===== config.mk =====
export PLATFORM = ihp-sg13g2
export DESIGN_NAME = fp32_seq_divider_flat
export DESIGN_NICKNAME = d
export VERILOG_FILES = /design/src/rtl/fp32_seq_divider_if.sv /design/src/rtl/fp32_seq_divider.sv /design/src/flat_wrapper.sv
export SDC_FILE = /design/constraint.sdc
export NUM_CORES = 1
export LEC_CHECK = 0
export BUFFER_PORTS_ARGS = -buffer_cell sg13g2_buf_4
export CORE_MARGIN = 20
export CORE_UTILIZATION = 50
export DETAILED_ROUTE_END_ITERATION = 10
export PLACE_DENSITY_LB_ADDON = 0.08
export SLEW_MARGIN = 20
export SYNTH_ARGS = -nofsm -noshare
export SYNTH_HDL_FRONTEND = slang
export SYNTH_SLANG_ARGS = --single-unit
export TNS_END_PERCENT = 50

===== constraint.sdc =====
create_clock -name clk -period 2.4 [get_ports clk]
set_clock_uncertainty 0.15 [all_clocks]
set_input_delay 0.48 -clock clk [delete_from_list [all_inputs] [get_ports clk]]
set_output_delay 0.48 -clock clk [all_outputs]
set_load 0.05 [all_outputs]

===== src/rtl/fp32_seq_divider_if.sv =====
// Start/busy/done handshake and operand/result bundle for the sequential FP32 divider.
interface fp32_seq_divider_if #(
  parameter int unsigned W = 32
);
  logic         start;
  logic [W-1:0] a;
  logic [W-1:0] b;
  logic         busy;
  logic         done;
  logic [W-1:0] result;
  logic         div_by_zero;
  logic         overflow;
  logic         underflow;

  modport master (
    output start, a, b,
    input  busy, done, result, div_by_zero, overflow, underflow
  );

  modport slave (
    input  start, a, b,
    output busy, done, result, div_by_zero, overflow, underflow
  );
endinterface


===== src/rtl/fp32_seq_divider.sv =====
// Iterative IEEE-754 single-precision divider, one restoring quotient bit per clock.
// Optional round-to-nearest-even (one extra guard iteration) enabled by defining FP_DIV_ROUND_EN.
module fp32_seq_divider #(
  parameter int unsigned EXP_W  = 8,
  parameter int unsigned MANT_W = 23,
  parameter int unsigned BIAS   = 127
) (
  input  logic                clk,
  input  logic                rst_n,
  fp32_seq_divider_if.slave   bus
);

  localparam int unsigned W     = 1 + EXP_W + MANT_W;
  localparam int unsigned SIG_W = MANT_W + 1;
  localparam int unsigned REM_W = MANT_W + 2;
`ifdef FP_DIV_ROUND_EN
  localparam int unsigned N_DIV = MANT_W + 3;
`else
  localparam int unsigned N_DIV = MANT_W + 2;
`endif
  localparam int unsigned Q_W       = N_DIV;
  localparam int unsigned E_W       = EXP_W + 2;
  localparam int unsigned CNT_W     = $clog2(N_DIV);
  localparam int unsigned EXP_MAX_I = (1 << EXP_W) - 1;
  localparam logic [EXP_W-1:0] EXP_ONES = '1;
  localparam logic [W-1:0]     QNAN     = {1'b0, EXP_ONES, 1'b1, (MANT_W-1)'(0)};

  typedef enum logic [1:0] {
    S_IDLE   = 2'd0,
    S_SETUP  = 2'd1,
    S_DIVIDE = 2'd2,
    S_PACK   = 2'd3
  } state_t;

  state_t             state_q, state_d;
  logic [W-1:0]       a_q, a_d;
  logic [W-1:0]       b_q, b_d;
  logic               sign_q, sign_d;
  logic [E_W-1:0]     exp_q, exp_d;
  logic [REM_W-1:0]   rem_q, rem_d;
  logic [SIG_W-1:0]   dvs_q, dvs_d;
  logic [Q_W-1:0]     quo_q, quo_d;
  logic [CNT_W-1:0]   cnt_q, cnt_d;
  logic               spec_q, spec_d;
  logic [W-1:0]       spec_res_q, spec_res_d;
  logic               spec_dbz_q, spec_dbz_d;
  logic               busy_q, busy_d;
  logic               done_q, done_d;
  logic [W-1:0]       result_q, result_d;
  logic               dbz_q, dbz_d;
  logic               ovf_q, ovf_d;
  logic               udf_q, udf_d;

  // Operand field decode, used while in SETUP
  logic [EXP_W-1:0]   ea, eb;
  logic [MANT_W-1:0]  ma, mb;
  logic               a_zero, b_zero, a_inf, b_inf, a_nan, b_nan;
  logic               sign_c;

  always_comb begin
    ea     = a_q[W-2 -: EXP_W];
    eb     = b_q[W-2 -: EXP_W];
    ma     = a_q[MANT_W-1:0];
    mb     = b_q[MANT_W-1:0];
    sign_c = a_q[W-1] ^ b_q[W-1];
    a_zero = (ea == '0);
    b_zero = (eb == '0);
    a_inf  = (ea == EXP_ONES) && (ma == '0);
    b_inf  = (eb == EXP_ONES) && (mb == '0);
    a_nan  = (ea == EXP_ONES) && (ma != '0);
    b_nan  = (eb == EXP_ONES) && (mb != '0);
  end

  // Restoring step and pack/normalise datapath
  logic               rem_ge;
  logic [REM_W-1:0]   rem_diff;
  logic               norm;
  logic [MANT_W-1:0]  mant_t, mant_f;
  logic [E_W-1:0]     exp_t, exp_f;
`ifdef FP_DIV_ROUND_EN
  logic               guard, sticky, round_up;
  logic [MANT_W:0]    mant_sum;
`endif

  always_comb begin
    rem_ge   = (rem_q >= {1'b0, dvs_q});
    rem_diff = rem_ge ? (rem_q - {1'b0, dvs_q}) : rem_q;
    norm     = quo_q[Q_W-1];
    mant_t   = norm ? quo_q[Q_W-2 -: MANT_W] : quo_q[Q_W-3 -: MANT_W];
    exp_t    = norm ? exp_q : (exp_q - E_W'(1));
`ifdef FP_DIV_ROUND_EN
    guard    = norm ? quo_q[Q_W-2-MANT_W] : quo_q[Q_W-3-MANT_W];
    sticky   = (rem_q != '0) | (norm & quo_q[0]);
    round_up = guard & (sticky | mant_t[0]);
    mant_sum = {1'b0, mant_t} + (MANT_W+1)'(round_up);
    mant_f   = mant_sum[MANT_W-1:0];
    exp_f    = exp_t + E_W'(mant_sum[MANT_W]);
`else
    mant_f   = mant_t;
    exp_f    = exp_t;
`endif
  end

  always_comb begin
    state_d    = state_q;
    a_d        = a_q;
    b_d        = b_q;
    sign_d     = sign_q;
    exp_d      = exp_q;
    rem_d      = rem_q;
    dvs_d      = dvs_q;
    quo_d      = quo_q;
    cnt_d      = cnt_q;
    spec_d     = spec_q;
    spec_res_d = spec_res_q;
    spec_dbz_d = spec_dbz_q;
    busy_d     = busy_q;
    done_d     = 1'b0;
    result_d   = result_q;
    dbz_d      = dbz_q;
    ovf_d      = ovf_q;
    udf_d      = udf_q;

    unique case (state_q)
      S_IDLE: begin
        if (bus.start && !busy_q) begin
          a_d     = bus.a;
          b_d     = bus.b;
          dbz_d   = 1'b0;
          ovf_d   = 1'b0;
          udf_d   = 1'b0;
          busy_d  = 1'b1;
          state_d = S_SETUP;
        end
      end

      S_SETUP: begin
        sign_d     = sign_c;
        exp_d      = E_W'(ea) - E_W'(eb) + E_W'(BIAS);
        rem_d      = {1'b0, 1'b1, ma};
        dvs_d      = {1'b1, mb};
        quo_d      = '0;
        cnt_d      = '0;
        spec_d     = 1'b1;
        spec_dbz_d = 1'b0;
        spec_res_d = '0;
        // Special-value priority: NaN-producing, x/0, inf/x, then zero results
        if (a_nan || b_nan || (a_zero && b_zero) || (a_inf && b_inf)) begin
          spec_res_d = QNAN;
        end else if (b_zero && !a_inf) begin
          spec_res_d = {sign_c, EXP_ONES, MANT_W'(0)};
          spec_dbz_d = 1'b1;
        end else if (a_inf) begin
          spec_res_d = {sign_c, EXP_ONES, MANT_W'(0)};
        end else if (b_inf || a_zero) begin
          spec_res_d = {sign_c, (W-1)'(0)};
        end else begin
          spec_d = 1'b0;
        end
        state_d = S_DIVIDE;
      end

      S_DIVIDE: begin
        rem_d = {rem_diff[REM_W-2:0], 1'b0};
        quo_d = {quo_q[Q_W-2:0], rem_ge};
        cnt_d = cnt_q + CNT_W'(1);
        if (cnt_q == CNT_W'(N_DIV - 1)) begin
          state_d = S_PACK;
        end
      end

      S_PACK: begin
        done_d  = 1'b1;
        busy_d  = 1'b0;
        state_d = S_IDLE;
        if (spec_q) begin
          result_d = spec_res_q;
          dbz_d    = spec_dbz_q;
        end else if (!exp_f[E_W-1] && (exp_f >= E_W'(EXP_MAX_I))) begin
          result_d = {sign_q, EXP_ONES, MANT_W'(0)};
          ovf_d    = 1'b1;
        end else if (exp_f[E_W-1] || (exp_f == '0)) begin
          result_d = {sign_q, (W-1)'(0)};
          udf_d    = 1'b1;
        end else begin
          result_d = {sign_q, exp_f[EXP_W-1:0], mant_f};
        end
      end

      default: state_d = S_IDLE;
    endcase
  end

  always_ff @(posedge clk or negedge rst_n) begin
    if (!rst_n) begin
      state_q    <= S_IDLE;
      a_q        <= '0;
      b_q        <= '0;
      sign_q     <= 1'b0;
      exp_q      <= '0;
      rem_q      <= '0;
      dvs_q      <= '0;
      quo_q      <= '0;
      cnt_q      <= '0;
      spec_q     <= 1'b0;
      spec_res_q <= '0;
      spec_dbz_q <= 1'b0;
      busy_q     <= 1'b0;
      done_q     <= 1'b0;
      result_q   <= '0;
      dbz_q      <= 1'b0;
      ovf_q      <= 1'b0;
      udf_q      <= 1'b0;
    end else begin
      state_q    <= state_d;
      a_q        <= a_d;
      b_q        <= b_d;
      sign_q     <= sign_d;
      exp_q      <= exp_d;
      rem_q      <= rem_d;
      dvs_q      <= dvs_d;
      quo_q      <= quo_d;
      cnt_q      <= cnt_d;
      spec_q     <= spec_d;
      spec_res_q <= spec_res_d;
      spec_dbz_q <= spec_dbz_d;
      busy_q     <= busy_d;
      done_q     <= done_d;
      result_q   <= result_d;
      dbz_q      <= dbz_d;
      ovf_q      <= ovf_d;
      udf_q      <= udf_d;
    end
  end

  assign bus.busy        = busy_q;
  assign bus.done        = done_q;
  assign bus.result      = result_q;
  assign bus.div_by_zero = dbz_q;
  assign bus.overflow    = ovf_q;
  assign bus.underflow   = udf_q;

endmodule

===== src/flat_wrapper.sv =====
// flat-port wrapper written by rule: the top's interface ports become plain ports
module fp32_seq_divider_flat 
#(
  parameter int unsigned EXP_W  = 8,
  parameter int unsigned MANT_W = 23,
  parameter int unsigned BIAS   = 127
)
  (clk, rst_n, bus_start, bus_a, bus_b, bus_busy, bus_done, bus_result, bus_div_by_zero, bus_overflow, bus_underflow);
  fp32_seq_divider_if bus_i ();
  input  logic clk;
  input  logic rst_n;
  input wire logic [$bits(bus_i.start)-1:0] bus_start;
  input wire logic [$bits(bus_i.a)-1:0] bus_a;
  input wire logic [$bits(bus_i.b)-1:0] bus_b;
  output wire logic [$bits(bus_i.busy)-1:0] bus_busy;
  output wire logic [$bits(bus_i.done)-1:0] bus_done;
  output wire logic [$bits(bus_i.result)-1:0] bus_result;
  output wire logic [$bits(bus_i.div_by_zero)-1:0] bus_div_by_zero;
  output wire logic [$bits(bus_i.overflow)-1:0] bus_overflow;
  output wire logic [$bits(bus_i.underflow)-1:0] bus_underflow;
  assign bus_i.start = bus_start;
  assign bus_i.a = bus_a;
  assign bus_i.b = bus_b;
  assign bus_busy = bus_i.busy;
  assign bus_done = bus_i.done;
  assign bus_result = bus_i.result;
  assign bus_div_by_zero = bus_i.div_by_zero;
  assign bus_overflow = bus_i.overflow;
  assign bus_underflow = bus_i.underflow;
  fp32_seq_divider #(.EXP_W(EXP_W), .MANT_W(MANT_W), .BIAS(BIAS)) u_core (.clk(clk), .rst_n(rst_n), .bus(bus_i));
endmodule

==> run metrics, run 1 <==
Final Slew Violations 0; global router's overall resource usage 8.41%; initial core utilization 51.3%; TritonCTS buffer count a little under 50; failing checks max-fanout violations; max_cap viols 0; min Tclk post-route about 2.3 ns; tap cells 0; Mapped Cells 1,137; initial antenna violation count 0; Synth cell types 37; hold buffers post-CTS 0; RSZ-0062 raised after global routing true; headroom to the max-slew limit 86.3%; DRC viols 0; CP max FO 6; Placed Area 20,900 µm²; most used cell, CP a221oi_1; I/O pins roughly 100; Layout Utilization between 50% and 60%; PwrDens between 600 and 700 nW/µm²; HPWL Detailed around 28,000 µm; clock latency on the worst-skew pair around 0.37 ns; Die Ht between 200 and 250 µm; Synth area leaders dfrbpq_1, mux2_1, o21ai_1; GP Congestion just over 0.5; RR Startpoint u_core.dvs_q[9]$_DFFE_PN0P_; Gate power share 31.1%; Worst Tran Pin Value approximately 0.34 ns; area leader, netlist dfrbpq_1; cell with the most instances after synthesis dfrbpq_1; PnR Total Power between 10 and 15 mW; wire per inst 27.0 µm; Setup crit start kind register; die area around 56,000 µm²; Buffers on Ports between 100 and 150; reg2reg path depth 13; top cell type's share of synthesized area between 40 and 50%; number of global-route vias before repair approximately 8,500; top post-synthesis cells by count dfrbpq_1, o21ai_1, mux2_1, nand2_1, a21oi_1; router iterations before antenna repair 5; final instance area about 22,000 µm²; Metal3 global-route usage 14.3%; CP max-delay cell a221oi_1; final count of hold timing violations 0; RR Endpoint u_core.rem_q[22]$_DFFE_PN0P_; Fill cells about 2,000; Seq/Total Area, Yosys around half; synthesized area per cell 17.1 µm²; Worst setup EP type register; fin nets approximately 1,400; sw power roughly 4.3 mW; 1st-iter DRT viols about 300; warnings from Yosys 1; Worst Hold End u_core.bus.result[26]$_DFFE_PN0P_; row cnt 51; Clk pin slew, worst setup/hold paths 0.03 ns; Switching Share just under 30%; Hold Crit Class reg2reg; grt peak-use layer Metal2; run status complete, but fails checks; post-route clock period utilization between 90% and 100%; CTS Sinks 198; hold depth 2; vias per cell 6.16; final setup vio count 0; syn_nets between 1,000 and 1,500; register share of total power 48.4%; WL final ~36,000 µm; required time of the critical path 2.50 ns; Max stage delay on crit path just over 0.3 ns; predominant post-synthesis flop cell dfrbpq_1; fmax approximately 440 MHz; die width ~240 µm; vias post-DR between 8,000 and 9,000; worst-case clock buffer depth 3; CTS H-tree depth 5; fraction of layout cells with a size suffix above 1 13.9%; Area Overhead vs Synth 15.2%; CTS root buf buf_8; first-pass GRT wire length between 50,000 and 60,000 µm; total core area 38,000 µm²; #FFs+latches synth a little under 200; gr ovfl total 0; Post-Syn Area 19,500 µm²; min-delay src u_core.bus.result[26]$_DFFE_PN0P_; clock power share 20.5%; GR Layer Usage Metal2 about 20%; hold_ws about 0.14 ns; cells traversed along the worst timing path inv_1 -> a221oi_1 -> o21ai_1 -> a22oi_1 -> buf_2 -> nor2_1 -> a221oi_1 -> a221oi_1 -> o21ai_1 -> nand3_1 -> and4_1 -> or4_1 -> nand3_1; R2R Setup Slk 0.12 ns; TritonCTS clock tree done; worst vdd ir about 16 mV; Setup CP Type reg2reg; max-fanout violation count 1; setup TNS 0 ns; ant diodes 0; largest net degree at the start of global routing 17; CP arrival between 2 and 2.5 ns; remaining antenna violation count 0; Lkg Pwr 1130 nW; Metal4 track demand over resource 0.0855%; P_int approximately 10 mW
==> per-stage QoR <==
| step | std cells | setup slack (ns) |
|---|---|---|
| after floorplan | 1137 | 0.318 |
| after global placement | 1264 | 0.136 |
| after detailed placement | 1264 | 0.0675 |
| after CTS | 1319 | 0.0531 |
| after global routing | 1321 | -0.0271 |
| final | 1321 | 0.120 |
==> cells in the final DEF, fill, tap and decap left out, drive strengths merged <==
cell type,netlist,final
mux2,105,105
nor3,24,24
a21oi,79,79
dfrbpq,198,198
nor2b,48,48
nand3,21,21
and4,2,2
and3,4,4
buf,94,272
nor4,21,21
or3,3,3
a221oi,13,13
nand2b,33,33
nand3b,1,1
nand4,14,14
nor2,52,52
or2,6,6
inv,65,71
xnor2,44,44
nand2,105,105
or4,1,1
a21o,7,7
xor2,26,26
and2,14,14
o21ai,118,118
a22oi,39,39
==> critical path, delay by kind of cell (launching register included) <==
kind	cells	cell delay (ns)
simple gates	5	0.55
flops	1	0.23
buf+inv	2	0.19
compound gates	6	1.05
==> sequential cells by signal (all words and copies together), names as in the netlist, 2 cells and up <==
name / count
u_core.a_q: 32
u_core.b_q: 32
u_core.bus.result: 32
u_core.quo_q: 25
u_core.rem_q: 25
u_core.dvs_q: 24
u_core.exp_q: 10
u_core.cnt_q: 5
u_core.spec_res_q: 3
u_core.state_q: 2
==> worst max-delay path by stage <==
stage | from | end | depth (start not counted)
CTS | u_core.dvs_q[9]$_DFFE_PN0P_ | u_core.rem_q[22]$_DFFE_PN0P_ | 12
global route | u_core.dvs_q[0]$_DFFE_PN0P_ | u_core.rem_q[8]$_DFFE_PN0P_ | 15
global placement | u_core.rem_q[7]$_DFFE_PN0P_ | u_core.rem_q[22]$_DFFE_PN0P_ | 12
detailed placement | u_core.rem_q[7]$_DFFE_PN0P_ | u_core.rem_q[22]$_DFFE_PN0P_ | 12
finish | u_core.dvs_q[9]$_DFFE_PN0P_ | u_core.rem_q[22]$_DFFE_PN0P_ | 13
floorplan | u_core.rem_q[7]$_DFFE_PN0P_ | u_core.rem_q[18]$_DFFE_PN0P_ | 18
==> metal layers <==
layer / wire, µm / up-vias
Metal1: - / 4401
Metal2: 18400 / 3638
Metal3: 16500 / 87
Metal4: 662 / 7
Metal5: 16 / -
==> kinds of logic after synthesis <==
| family | after synthesis | synth area share [%] |
|---|---|---|
| XOR/XNOR | 70 | 5.21 |
| AO/OA/AOI/OAI | 256 | 12.8 |
| AND/OR/NAND/NOR | 349 | 15.6 |
| buffers and inverters | 159 | 6.87 |
| flip-flops | 198 | 49.8 |
| multiplexers | 105 | 9.78 |
==> power by group through the flow <==
| stage | clock network [mW] | logic [mW] | registers (mW) |
|---|---|---|---|
| after global routing | 3.17 | 5.05 | 7.28 |
| after detailed placement | 0 | 4.51 | 7.18 |
| after CTS | 3.04 | 4.53 | 7.14 |
| after floorplan | 0 | 3.85 | 6.86 |
| after global placement | 0 | 4.46 | 7.16 |
| final | 3.00 | 4.57 | 7.12 |
==> repair_timing <==
item	in CTS	in global routing
setup buffers	0	2
resized for setup	0	6
endpoints found under the setup margin	0	23
==> layout make-up <==
type,count,area [µm²],area share [%]
sequential,198,9710,43.2
multi-input combinational,780,8460,37.6
timing repair buffer,223,2400,10.7
clock buffer,49,1500,6.70
inverter,65,357,1.59
clock inverter,6,32.7,0.145
Power figures use the tool's default switching activity.
==> inputs of run 2 (changes only) <==
--- a/config.mk
+++ b/config.mk
@@ -5,10 +5,10 @@
 export SDC_FILE = /design/constraint.sdc
 export NUM_CORES = 1
 export LEC_CHECK = 0
-export BUFFER_PORTS_ARGS = -buffer_cell sg13g2_buf_4
 export CORE_MARGIN = 20
 export CORE_UTILIZATION = 50
 export DETAILED_ROUTE_END_ITERATION = 10
+export DONT_BUFFER_PORTS = 1
 export PLACE_DENSITY_LB_ADDON = 0.08
 export SLEW_MARGIN = 20
 export SYNTH_ARGS = -nofsm -noshare
==> run metrics, run 2 (synthesis results as in run 1) <==
I/O pins 104 (unchanged); hold_ws 0.0741 ns (-0.0615 ns); fmax 427 MHz (-2.6%); Buffers on Ports 0 (-100%); clock latency on the worst-skew pair 0.37 ns (about the same); total core area 38,000 µm² (unchanged); RSZ-0062 raised after global routing true; TritonCTS clock tree done; Hold Crit Class in2async; fraction of layout cells with a size suffix above 1 7.54% (-6.4 points); Die Ht 237 µm (unchanged); wire per inst 28.7 µm (+6.4%); commonest non-fill, non-tap cell in the layout dfrbpq_1; Worst Tran Pin Value 0.368 ns (+0.0235 ns); die area 56,400 µm² (unchanged); Setup CP Type reg2reg; worst vdd ir 11.5 mV (-30%); max_cap viols 0 (unchanged); 1st-iter DRT viols 405 (+32%); TritonCTS buffer count 49 (unchanged); Layout Utilization 55.1% (-4.0 points); max-fanout violation count 1 (unchanged); Switching Share 29.1% (-0.10 points); first-pass GRT wire length 53,900 µm (-3.0%); Clk pin slew, worst setup/hold paths 0.03 ns (about the same); CP max FO 6 (unchanged); Final Slew Violations 0 (unchanged); gr ovfl total 0 (unchanged); initial core utilization 51.3% (unchanged); commonest cells after routing, fill and taps aside dfrbpq_1, o21ai_1, mux2_1, buf_1, nand2_1; initial antenna violation count 0 (unchanged); post-route clock period utilization 97.6% (+2.6 points); tap cells 0 (unchanged); Setup WS post-layout 0.0588 ns (-0.0617 ns); P_int 10.4 mW (-0.11%); clock power share 20.3% (-0.2 points); fin nets 1,270 (-8.2%); HPWL Detailed 25,600 µm (-7.8%); largest net degree at the start of global routing 199 (+182); failing checks max-fanout violations; area of the multi-input gates 8500 µm² (+0.47%); Worst setup EP type register; vias post-DR 7,843 (-3.6%); Post-Place Cells 1,123 (-11%); number of global-route vias before repair 8,147 (-3.9%); storage element area 9720 µm² (+0.11%); Lkg Pwr 1180 nW (+4.8%); CP arrival 2.43 ns (+0.05 ns); vias per cell 6.50 (+5.5%); min Tclk post-route 2.34 ns (+0.0617 ns); worst-case clock buffer depth 3 (unchanged); CTS H-tree depth 5 (unchanged); Setup crit start kind register; GP Congestion 0.501 (-0.50%); final setup vio count 0 (unchanged); PwrDens 699 nW/µm² (+6.9%); register share of total power 50.0% (+1.6 points); Area Overhead vs Synth 7.49%; ant diodes 0 (unchanged); global router's overall resource usage 8.16% (-0.25 points); CTS root buf buf_8; Fill cells 2,102 (+6.3%); remaining antenna violation count 0 (unchanged); CTS Sinks 198 (unchanged); run status complete, but fails checks; router iterations before antenna repair 4 (-1); headroom to the max-slew limit 85.3% (-0.94 points); DRC viols 0 (unchanged); Gate power share 29.6% (-1.5 points); die width 237 µm (unchanged); row cnt 51 (unchanged); WL final 34,700 µm (-2.8%); final count of hold timing violations 0 (unchanged); Final Instance Count excl. Fillers 1,207 (-8.6%); sw power 4.26 mW (-0.59%); DP Worst Slack -0.0123 ns (-0.0798 ns); required time of the critical path 2.49 ns (about the same)
[run 2: stage by stage]
stage / TNS (ns) / cell area, µm² / power [mW]
2_1_floorplan: 0 / 19500 / 10.7
3_3_place_gp: 0 / 19100 / 11.4
3_5_place_dp: -0.0123 / 19100 / 11.4
4_1_cts: -0.00720 / 20700 / 14.4
5_1_grt: -0.323 / 21000 / 15.5
6_report: 0 / 21000 / 14.7
[run 2: power by group through the flow]
stage	clock network (mW)	logic, mW	registers (mW)
floorplan	0	3.85	6.86
global placement	0	4.00	7.38
detailed placement	0	4.05	7.39
CTS	3.03	4.05	7.36
global route	3.16	4.84	7.49
finish	2.98	4.34	7.33
[run 2: final cells by class]
type / count / share of cell area, %
inverter: 65 / 1.71
multi-input combinational: 780 / 40.5
clock buffer: 49 / 7.18
sequential: 198 / 46.4
clock inverter: 6 / 0.156
timing repair buffer: 109 / 4.05
[run 2: final timing paths]
path | from | to | slack [ns] | cells after the start
setup reg to reg | u_core.rem_q[7]$_DFFE_PN0P_ | u_core.rem_q[21]$_DFFE_PN0P_ | 0.06 | 16
max in group asynchronous | rst_n | u_core.bus.result[1]$_DFFE_PN0P_ | 1.83 | 0
min in group clk | bus_b[12] | u_core.b_q[12]$_DFFE_PN0P_ | 0.08 | 1
setup / recovery | u_core.rem_q[7]$_DFFE_PN0P_ | u_core.rem_q[21]$_DFFE_PN0P_ | 0.06 | 16
hold reg to reg | u_core.spec_dbz_q$_DFFE_PN0P_ | u_core.spec_dbz_q$_DFFE_PN0P_ | 0.14 | 2
hold / removal | rst_n | u_core.b_q[15]$_DFFE_PN0P_ | 0.07 | 0
[run 2: worst max-delay path, cell delays in order (launching register included)]
cell      delay [ns]
dfrbpq_2        0.21
nor2b_2         0.09
a221oi_1        0.31
o21ai_1         0.12
a22oi_1         0.11
buf_2           0.14
buf_1           0.08
buf_1           0.07
or3_2           0.08
a21o_1          0.10
a221oi_1        0.11
o21ai_1         0.17
buf_1           0.12
a21oi_2         0.05
o21ai_1         0.12
xnor2_1         0.12
a21oi_1         0.08
[run 2: routing by layer]
metal | GRT usage [%] | up-vias | wire [µm]
Metal1 | - | 4185 | -
Metal2 | 19.1 | 3557 | 17800
Metal3 | 14.0 | 97 | 16300
Metal4 | 0.0389 | 4 | 589
Metal5 | 0 | - | 9
[run 2: repair_timing]
item | 4_1_cts | 5_1_grt
hold buffers | 0 | 0
resized for setup | 0 | 28
gates cloned | 0 | 0
setup buffers | 2 | 28
endpoints found under the setup margin | 2 | 24
pin swaps | 3 | 26
==> inputs of run 3 (changes only) <==
--- a/config.mk
+++ b/config.mk
@@ -5,7 +5,7 @@
 export SDC_FILE = /design/constraint.sdc
 export NUM_CORES = 1
 export LEC_CHECK = 0
-export CORE_MARGIN = 20
+export ABC_AREA = 1
 export CORE_UTILIZATION = 50
 export DETAILED_ROUTE_END_ITERATION = 10
 export DONT_BUFFER_PORTS = 1
==> run metrics, run 3 <==
initial antenna violation count 0 (unchanged); Post-Syn Area 18,700 µm² (-4.3%); 1st-iter DRT viols 339 (-16%); clock latency on the worst-skew pair 0.38 ns (about the same); Metal4 track demand over resource 0.00840% (-0.030 points); die width 228 µm (-3.9%); commonest cells after routing, fill and taps aside dfrbpq_1, inv_1, buf_1, nand2_1, nor2_1; remaining antenna violation count 0 (unchanged); Setup CP Type reg2reg; Switching Share 31.9% (+2.9 points); CTS H-tree depth 5 (unchanged); ant diodes 0 (unchanged); failing checks max-fanout violations, negative setup slack; min Tclk post-route 2.61 ns (+0.270 ns); tap cells 0 (unchanged); wire per inst 25.3 µm (-12%); I/O pins 104 (unchanged); area leader, netlist dfrbpq_1; worst vdd ir 18.3 mV (+59%); final setup vio count 25 (+25); initial core utilization 51.3% (about the same); Setup crit start kind register; synthesized area per cell 15.1 µm² (-12%); Placed Area 18,900 µm² (-1.2%); Final Slew Violations 0 (unchanged); CP max-delay cell dfrbpq_2; final instance area 21,100 µm² (+0.68%); fin nets 1,463 (+15%); hold_ws 0.0638 ns (-0.0102 ns); RR Endpoint u_core.rem_q[4]$_DFFE_PN0P_; syn_nets 1,300 (+8.0%); fmax 383 MHz (-10%); GP Congestion 0.516 (+3.0%); RSZ-0062 raised after global routing true; R2R Setup Slk -0.21 ns (-0.27 ns); most used cell, CP buf_1; RR Startpoint u_core.dvs_q[1]$_DFFE_PN0P_; DP Worst Slack -0.0529 ns (-0.0406 ns); gr ovfl total 0 (unchanged); max-fanout violation count 1 (unchanged); Hold Crit Class in2async; predominant post-synthesis flop cell dfrbpq_1; Gate power share 35.6% (+6.0 points); hold buffers post-CTS 0 (unchanged); P_int 10.8 mW (+4.0%); row cnt 50 (-2.0%); Max stage delay on crit path 0.18 ns (-0.13 ns); Area Overhead vs Synth 13.1%; Synth area leaders dfrbpq_1, nand2_1, o21ai_1; clock power share 18.8% (-1.5 points); Die Ht 228 µm (-3.9%); Synth cell types 29 (-22%); Post-Place Cells 1,270 (+13%); run status complete, but fails checks; sw power 5.07 mW (+19%); CP bufs+invs 22 (+18); #FFs+latches synth 198 (unchanged); CP arrival 2.71 ns (+0.28 ns); worst-case clock buffer depth 3 (unchanged); warnings from Yosys 1 (unchanged); PwrDens 753 nW/µm² (+7.6%); DRC viols 0 (unchanged); Metal3 global-route usage 15.9% (+1.9 points); first-pass GRT wire length 54,400 µm (+0.91%); cell with the most instances after synthesis dfrbpq_1; vias per cell 5.99 (-7.8%); Layout Utilization 58.0% (+2.9 points); Lkg Pwr 1070 nW (-9.8%); Buffers on Ports 0 (unchanged); TritonCTS clock tree done; setup TNS -1.75 ns (-1.75 ns); Final Instance Count excl. Fillers 1,400 (+16%); Worst Tran Pin Value 0.512 ns (+0.144 ns); grt peak-use layer Metal2; Setup WS post-layout -0.211 ns (-0.270 ns); final count of hold timing violations 0 (unchanged); top cell type's share of synthesized area 52.0% (+2.2 points); Seq/Total Area, Yosys 52.0% (+2.2 points); CTS root buf buf_8; total core area 36,400 µm² (-4.3%); post-route clock period utilization 109% (+11 points); HPWL Detailed 24,900 µm (-2.5%); vias post-DR 8,384 (+6.9%); TritonCTS buffer count 49 (unchanged); global router's overall resource usage 8.82% (+0.66 points); fraction of layout cells with a size suffix above 1 7.86% (+0.32 points); cell family with most CP delay buffers and inverters; CTS Sinks 198 (unchanged); CP max FO 2 (-4); register share of total power 45.5% (-4.5 points); Mapped Cells 1,233 (+8.4%); commonest non-fill, non-tap cell in the layout dfrbpq_1; router iterations before antenna repair 5 (+1); largest net degree at the start of global routing 199 (unchanged); GR Layer Usage Metal2 19.6% (+0.55 points); top post-synthesis cells by count dfrbpq_1, inv_1, nand2_1, nor2_1, o21ai_1; Worst setup EP type register; number of global-route vias before repair 8,503 (+4.4%); WL final 35,400 µm (+2.0%); headroom to the max-slew limit 79.6% (-5.8 points); required time of the critical path 2.50 ns (about the same); reg2reg path depth 30 (+14); max_cap viols 0 (unchanged); Clk pin slew, worst setup/hold paths 0.03 ns (about the same); PnR Total Power 15.9 mW (+8.4%); die area 52,100 µm² (-7.7%)
[run 3: cell types whose count changed in the layout (fill, tap and decap cells not counted), sizes merged, moves of 17 or more]
| cell | before | now |
|---|---|---|
| nor3 | 24 | 7 |
| nor2b | 48 | 16 |
| nand2 | 105 | 172 |
| nor2 | 52 | 132 |
| mux2 | 105 | 31 |
| inv | 71 | 178 |
| a22oi | 39 | 16 |
| buf | 158 | 219 |
| a21oi | 79 | 111 |
| nand3 | 21 | 81 |
[run 3: kinds of logic after synthesis]
family | after synthesis | synth area share [%]
and+or+nand+nor | 464 | 20.3
xor gates and xnor gates | 48 | 3.74
buffers and inverters | 230 | 7.83
muxes | 31 | 3.02
DFF | 198 | 52.0
AOI/OAI and AO/OA | 262 | 13.2
[run 3: routing by layer]
metal	wire (µm)	part of all wire (%)	vias to the layer above
Metal1	-	-	4478
Metal2	17400	49	3773
Metal3	17100	48	133
Metal4	893	2.5	0
Metal5	0	0	-
[run 3: layout make-up]
cell class | instances | area, µm²
sequential | 198 | 9700
fill | 1992 | 15300
multi-input combinational | 805 | 7580
clock buffer | 49 | 1500
clock inverter | 6 | 32.7
inverter | 172 | 942
timing repair buffer | 170 | 1340
[run 3: worst max path at each step]
stage,start,endpoint,slack (ns),cells after the start
2_1_floorplan,u_core.dvs_q[0]$_DFFE_PN0P_,u_core.rem_q[19]$_DFFE_PN0P_,0.20,30
5_1_grt,u_core.rem_q[1]$_DFFE_PN0P_,u_core.rem_q[5]$_DFFE_PN0P_,-0.46,30
6_report,u_core.dvs_q[1]$_DFFE_PN0P_,u_core.rem_q[4]$_DFFE_PN0P_,-0.21,30
4_1_cts,u_core.rem_q[1]$_DFFE_PN0P_,u_core.rem_q[2]$_DFFE_PN0P_,0.002,28
3_5_place_dp,u_core.rem_q[1]$_DFFE_PN0P_,u_core.rem_q[1]$_DFFE_PN0P_,-0.05,29
3_3_place_gp,u_core.rem_q[1]$_DFFE_PN0P_,u_core.rem_q[1]$_DFFE_PN0P_,0.001,29
[run 3: timing repair]
| action | 4_1_cts | 5_1_grt |
|---|---|---|
| resized for setup | 5 | 30 |
| cloned | 0 | 0 |
| pin swaps | 3 | 17 |
| setup endpoints to repair | 25 | 55 |
| setup buffers | 31 | 50 |
[run 3: power groups by stage]
| stage | Combinational, mW | Sequential, mW | Clock, mW |
|---|---|---|---|
| after floorplan | 3.81 | 7.02 | 0 |
| final | 5.66 | 7.23 | 2.99 |
| after CTS | 5.02 | 7.25 | 3.03 |
| after global placement | 4.74 | 7.26 | 0 |
| after detailed placement | 4.79 | 7.27 | 0 |
| after global routing | 6.34 | 7.36 | 3.17 |
